$ cat src/rtl/br_stack_pkg.sv
// Shared rename-stage definitions for the branch checkpoint stack.
// Defines the branch-resolution states, the map-table entry layout
// {rdy, preg}, and a helper that applies a CDB ready-bit broadcast to a
// full map-table image.
package br_stack_pkg;

  localparam int unsigned NUM_ARCH   = 32;
  localparam int unsigned PREG_W     = 6;
  localparam int unsigned BR_STATE_W = 2;

  typedef enum logic [BR_STATE_W-1:0] {
    BR_NONE       = 2'd0,
    BR_PR_CORRECT = 2'd1,
    BR_PR_WRONG   = 2'd2
  } br_state_e;

  typedef struct packed {
    logic              rdy;
    logic [PREG_W-1:0] preg;
  } map_entry_t;

  typedef map_entry_t [NUM_ARCH-1:0] map_table_t;

  // Set RDY on every entry whose preg matches a valid CDB broadcast.
  // All matches are updated; there is no first-match break.
  function automatic map_table_t cdb_bypass(input map_table_t mt,
                                            input logic en,
                                            input logic [PREG_W-1:0] preg);
    map_table_t r;
    r = mt;
    for (int i = 0; i < int'(NUM_ARCH); i++) begin
      if (en && (mt[i].preg == preg)) r[i].rdy = 1'b1;
    end
    return r;
  endfunction

endpackage

$ cat src/rtl/br_ckpt_entry.sv
// One branch checkpoint slot: holds a map-table snapshot and free-list head.
// Ports: clk, rst (async active-low), load (capture load_mt/load_fl_head),
// clear (invalidate), cdb_en/cdb_preg (ready-bit broadcast),
// mt/fl_head (stored contents).
// Load wins over clear so a slot popped and refilled in the same cycle
// (push + correct while full) keeps the new checkpoint.
module br_ckpt_entry
  import br_stack_pkg::*;
#(
  parameter int unsigned FL_PTR_W = 5
) (
  input  logic                clk,
  input  logic                rst,
  input  logic                load,
  input  logic                clear,
  input  map_table_t          load_mt,
  input  logic [FL_PTR_W-1:0] load_fl_head,
  input  logic                cdb_en,
  input  logic [PREG_W-1:0]   cdb_preg,
  output map_table_t          mt,
  output logic [FL_PTR_W-1:0] fl_head
);

  logic valid;

  // Slot storage; CDB updates are applied both to incoming and held data.
  always_ff @(posedge clk or negedge rst) begin
    if (!rst) begin
      valid   <= 1'b0;
      mt      <= '0;
      fl_head <= '0;
    end else if (load) begin
      valid   <= 1'b1;
      mt      <= cdb_bypass(load_mt, cdb_en, cdb_preg);
      fl_head <= load_fl_head;
    end else if (clear) begin
      valid   <= 1'b0;
    end else if (valid) begin
      mt      <= cdb_bypass(mt, cdb_en, cdb_preg);
    end
  end

endmodule

$ cat src/rtl/br_stack.sv
// Branch checkpoint FIFO for R10K-style rename recovery.
// Ports: clk, rst (async active-low); push_en_i/bak_data_i/bak_fl_head_i
// capture a checkpoint at branch dispatch; cdb_set_rdy_bit_* keep stored
// ready bits current; branch_state_i pops (correct) or flushes (wrong).
// rc_mt_all_data_o/rc_fl_head_o present the oldest checkpoint with the
// current CDB broadcast bypassed in; full_o/empty_o/count_o give occupancy.
module br_stack
  import br_stack_pkg::*;
#(
  parameter int unsigned DEPTH    = 4,
  parameter int unsigned FL_PTR_W = 5
) (
  input  logic                       clk,
  input  logic                       rst,
  input  logic                       push_en_i,
  input  map_table_t                 bak_data_i,
  input  logic [FL_PTR_W-1:0]        bak_fl_head_i,
  input  logic [PREG_W-1:0]          cdb_set_rdy_bit_preg_i,
  input  logic                       cdb_set_rdy_bit_en_i,
  input  br_state_e                  branch_state_i,
  output map_table_t                 rc_mt_all_data_o,
  output logic [FL_PTR_W-1:0]        rc_fl_head_o,
  output logic                       full_o,
  output logic                       empty_o,
  output logic [$clog2(DEPTH):0]     count_o
);

  localparam int unsigned PTR_W = $clog2(DEPTH);
  localparam int unsigned CNT_W = PTR_W + 1;

  logic [PTR_W-1:0] head, tail, head_nxt, tail_nxt;
  logic [CNT_W-1:0] count, count_nxt;
  logic             do_push, do_pop, do_flush;

  map_table_t          slot_mt [DEPTH];
  logic [FL_PTR_W-1:0] slot_fl [DEPTH];

  assign full_o  = (count == CNT_W'(DEPTH));
  assign empty_o = (count == '0);
  assign count_o = count;

  // Resolution/push qualification and next pointer/count values.
  always_comb begin
    do_flush  = 1'b0;
    do_pop    = 1'b0;
    do_push   = 1'b0;
    head_nxt  = head;
    tail_nxt  = tail;
    count_nxt = count;

    do_flush = (branch_state_i == BR_PR_WRONG)   && !empty_o;
    do_pop   = (branch_state_i == BR_PR_CORRECT) && !empty_o;
    // A pop frees a slot this cycle, so a push while full is still taken.
    do_push  = push_en_i && (branch_state_i != BR_PR_WRONG) && (!full_o || do_pop);

    if (do_flush) begin
      head_nxt  = '0;
      tail_nxt  = '0;
      count_nxt = '0;
    end else begin
      if (do_pop)  head_nxt = head + PTR_W'(1);
      if (do_push) tail_nxt = tail + PTR_W'(1);
      count_nxt = count + CNT_W'(do_push) - CNT_W'(do_pop);
    end
  end

  // Pointer and occupancy registers.
  always_ff @(posedge clk or negedge rst) begin
    if (!rst) begin
      head  <= '0;
      tail  <= '0;
      count <= '0;
    end else begin
      head  <= head_nxt;
      tail  <= tail_nxt;
      count <= count_nxt;
    end
  end

  for (genvar g = 0; g < int'(DEPTH); g++) begin : g_slot
    br_ckpt_entry #(
      .FL_PTR_W(FL_PTR_W)
    ) u_entry (
      .clk         (clk),
      .rst         (rst),
      .load        (do_push && (tail == PTR_W'(g))),
      .clear       (do_flush || (do_pop && (head == PTR_W'(g)))),
      .load_mt     (bak_data_i),
      .load_fl_head(bak_fl_head_i),
      .cdb_en      (cdb_set_rdy_bit_en_i),
      .cdb_preg    (cdb_set_rdy_bit_preg_i),
      .mt          (slot_mt[g]),
      .fl_head     (slot_fl[g])
    );
  end

  // Recovery view of the oldest checkpoint; bypass keeps a same-cycle
  // CDB wakeup from being lost on the recovery cycle.
  assign rc_mt_all_data_o = cdb_bypass(slot_mt[head], cdb_set_rdy_bit_en_i,
                                       cdb_set_rdy_bit_preg_i);
  assign rc_fl_head_o     = slot_fl[head];

endmodule
$ cat config.mk
export PLATFORM = asap7
export DESIGN_NAME = br_stack
export DESIGN_NICKNAME = d
export VERILOG_FILES = /design/src/rtl/br_stack_pkg.sv /design/src/rtl/br_ckpt_entry.sv /design/src/rtl/br_stack.sv
export SDC_FILE = /design/constraint.sdc
export NUM_CORES = 2
export LEC_CHECK = 0
export ABC_CLOCK_PERIOD_IN_PS = 640
export BUFFER_PORTS_ARGS = -buffer_cell BUFx4_ASAP7_75t_R
export CORE_AREA = 1 1 36.1 45.1
export CORNER = WC
export DETAILED_ROUTE_END_ITERATION = 10
export DIE_AREA = 0 0 37.1 46.1
export PLACE_DENSITY_LB_ADDON = 0.2
export RECOVER_POWER = 100
export SLEW_MARGIN = 15
export SYNTH_ARGS = -nofsm -noshare
export SYNTH_HDL_FRONTEND = slang
export SYNTH_SLANG_ARGS = --single-unit
$ cat constraint.sdc
# times in ps, capacitances in fF
create_clock -name clk -period 640 [get_ports clk]
set_input_delay 32 -clock clk [delete_from_list [all_inputs] [get_ports clk]]
set_output_delay 32 -clock clk [all_outputs]
set_load 5 [all_outputs]
==> flow_metrics.py <==
metrics = {
    "placement": {
        "dp_cells": 8233,
        "gp_congestion": 0.619,
        "place_ws_ps": 30.6,
        "dp_hpwl_um": 18300,
        "placed_area_um2": 1030,
        "portBuffers": 474,
    },
    "floorplan": {
        "coreArea_um2": 1540,
        "die_h_um": 46.1,
        "initial_core_util_pct": 61.5,
        "rows": 163,
        "die_x_um": 37.1,
        "io_pins": 475,
        "die-area_um2": 1710,
    },
    "setup_path": {
        "arrival_ps": 688,
        "worst_setup_path_end_kind": "output port",
        "crit_path_max_fanout": 27,
        "reg2reg_from": "count_o[2]",
        "crit_chain": "BUFx10 -> BUFx12f -> BUFx12f -> NAND2x1 -> OA211x2 -> AO21x1 -> XNOR2x2 -> OA211x2 -> AO221x1 -> BUFx6f",
        "r2r_slack_ps": -0.2,
        "rr_endpoint": "g_slot[3].u_entry.mt[195]",
        "crit_type": "flip-flop to output port",
        "cpPeakStageDelay_ps": 105,
        "crit_path_top_delay_cell": "DFFASRHQNx1",
        "reg2regPathDepth": 8,
        "crit_required_ps": 608,
        "critPathLaunchType": "flip-flop",
    },
    "detailed_routing": {
        "wl_m2_um": 8200,
        "wl_per_cell_um": 3.07,
        "first_pass_iters": 5,
        "drc": 0,
        "wl_um": 28000,
        "drt_iter0_drc": 1957,
        "num_vias": 74200,
        "vias_per_cell": 8.15,
        "wl_m4_um": 5180,
        "antenna_left": 0,
        "m3_length_um": 14000,
    },
    "power_and_ir_drop": {
        "combPwrFrac_pct": 60.4,
        "peakVddDrop_mv": 4.70,
        "seqPwrFrac_pct": 28.1,
        "power_leakage_nw": 11400,
        "switching_power_w": 0.00407,
        "clock_power_share_pct": 11.6,
        "internal_power_w": 0.00648,
        "p_sw_share_pct": 38.5,
        "p_per_area_nw_per_um2": 9390,
    },
    "clock_tree": {
        "cts_sinks": 927,
        "root_buffer": "BUFx16f",
        "path_clk_slew_ps": 25,
        "cts_tree": "done",
        "clkLatencyLatePin_ps": 132,
        "htreeDepth": 2,
        "numCtsBuffers": 52,
        "cts_buffer_depth": 3,
    },
    "synth": {
        "syn_avg_cell_area_um2": 0.140,
        "synth_flop_cell": "DFFASRHQNx1",
        "synth_warnings": 1,
        "syn_area_um2": 949,
        "synth_most_common_cell": "AO21x1",
        "synth.largest_area_cell": "DFFASRHQNx1",
        "seq_area_frac_synth_pct": 37.0,
        "ys_ff_latch": 927,
        "syn_inst": 6790,
        "yosys-top-cells-count": "1179 x AO21x1, 1133 x XNOR2x2, 927 x DFFASRHQNx1, 617 x NOR2x1, 520 x BUFx2",
        "ys_types": 40,
        "yosysTopAreaCellShare_pct": 37.0,
        "synth_area_leaders": "DFFASRHQNx1 37%, XNOR2x2 19%, AO21x1 11%",
        "ys_async_sr_fraction_pct": 100,
    },
    "timing": {
        "finalHoldViolCount": 0,
        "worst_slew_pin_slew_ps": 601,
        "slew_headroom_pct": -87.8,
        "min_period_ps": 720,
        "slew_viol_final": 531,
        "max_freq_mhz": 1390,
        "fin_skew_ps": 13.3,
        "setup_viol": 33,
        "rsz0062_at_grt": "yes",
        "fin_crit_sh_pct": 112,
        "setup_ws_ps": -79.8,
    },
    "final_layout": {
        "fin_area_um2": 1130,
        "fin_nets": 8899,
        "diodes": 0,
        "area_growth_pct": 18.5,
        "layout-drive-gt1-share_pct": 41.8,
        "layout.cells.non_filler": 9106,
    },
    "run_status": {
        "violations": "slew limit, setup timing",
        "outcome": "finished with violations",
    },
    "grt": {
        "grt_pass1_wl_um": 40200,
        "grt-ovfl-total": 0,
        "grt_usage_pct": 19.0,
        "grt_max_degree": 84,
        "grt_pass1_vias": 65300,
    },
    "job": {
        "drv_cap": 0,
    },
    "worst_hold_path": {
        "hold_class": "input pin to flip-flop",
        "min_to": "g_slot[2].u_entry.mt[138]",
        "worstHoldStart": "bak_data_i[138]",
        "whs_path_depth": 4,
    },
}
==> cells in the final DEF (no fill, tap or decap), types with 224 or more instances in the layout <==
master and instances:
NAND2x1 286, AO21x1 1164, XNOR2x2 1133, BUFx4 435, AND2x2 462, TIEHIx1 927
OR4x1 229, DFFASRHQNx1 927, BUFx2 844, OA211x2 224, INVx1 380, NOR2x1 616
==> layer usage <==
metal,part of all wire (%),track usage (%)
M2,29,43.9
M3,50,39.9
M4,19,6.47
M5,2.2,2.62
M6,0.050,0
M7,0,0
==> power groups by stage <==
stage / registers, W / logic, W / clock network, W
floorplan: 0.00285 / 0.00491 / 0
global placement: 0.00296 / 0.00581 / 0
detailed placement: 0.00297 / 0.00587 / 0
CTS: 0.00295 / 0.00619 / 0.00121
global route: 0.00300 / 0.00657 / 0.00125
finish: 0.00296 / 0.00637 / 0.00122
==> area by class of cell <==
| class | instances | area, um2 |
|---|---|---|
| clock inverter | 18 | 1.52 |
| inverter | 385 | 17.4 |
| sequential | 927 | 351 |
| tie | 927 | 40.5 |
| timing repair buffer | 1534 | 145 |
| multi-input combinational | 4830 | 531 |
| clock buffer | 77 | 26.0 |
| tap | 408 | 11.9 |
| fill | 7540 | 417 |
==> what timing repair did <==
action                                  in CTS  in global routing
setup buffers                               25                 29
pin swaps                                    5                 10
endpoints found under the hold margin     1024                  0
endpoints found under the setup margin      40                 39
hold buffers                               700                  0
gates cloned                                 8                 14
==> through the flow <==
stage / util (%) / total power, W / TNS [ps] / hold slack, ps
finish: 72.9 / 0.0106 / -2127 / 10.4
global route: 72.9 / 0.0108 / -2708 / 1.96
CTS: 72.5 / 0.0103 / -2344 / 0.0106
detailed placement: 66.7 / 0.00883 / 0 / 42.9
global placement: 66.7 / 0.00876 / 0 / 48.4
floorplan: - / 0.00776 / 0 / 3.75
==> state kept, by name (all words and copies together), names as in the netlist <==
register,cells
head,2
g_slot.u_entry.valid,4
count_o,3
tail,2
g_slot.u_entry.fl_head,20
g_slot.u_entry.mt,896
==> cell families (layout without fill, tap and decap cells) <==
family,after synthesis,in the layout,synth area share [%]
compound gates,1797,1797,18.6
xor+xnor,1137,1137,19.2
fa+ha+maj,1,1,0.0215
buf+inv,1032,2014,7.12
flops,927,927,37.0
other cells,1,927,0.00461
simple gates,1895,1895,18.0
==> worst max path at each step <==
| stage | from | end | slack (ps) | cells past startpoint |
|---|---|---|---|---|
| after detailed placement | head[1] | rc_mt_all_data_o[118] | 31 | 8 |
| after global placement | head[1] | rc_mt_all_data_o[118] | 38 | 8 |
| after floorplan | count_o[2] | count_o[2] | 76 | 10 |
| after global routing | head[0] | rc_mt_all_data_o[13] | -95 | 10 |
| final | head[0] | rc_mt_all_data_o[13] | -80 | 10 |
| after CTS | head[0] | rc_mt_all_data_o[153] | -90 | 9 |
==> critical path, delay by kind of cell (launching register included) <==
| family | cells | cell delay, ps |
|---|---|---|
| AO/OA/AOI/OAI | 4 | 181 |
| flip-flops | 1 | 105 |
| buffers and inverters | 4 | 170 |
| AND/OR/NAND/NOR | 1 | 20 |
| XOR/XNOR | 1 | 56 |
Power figures use the tool's default switching activity.
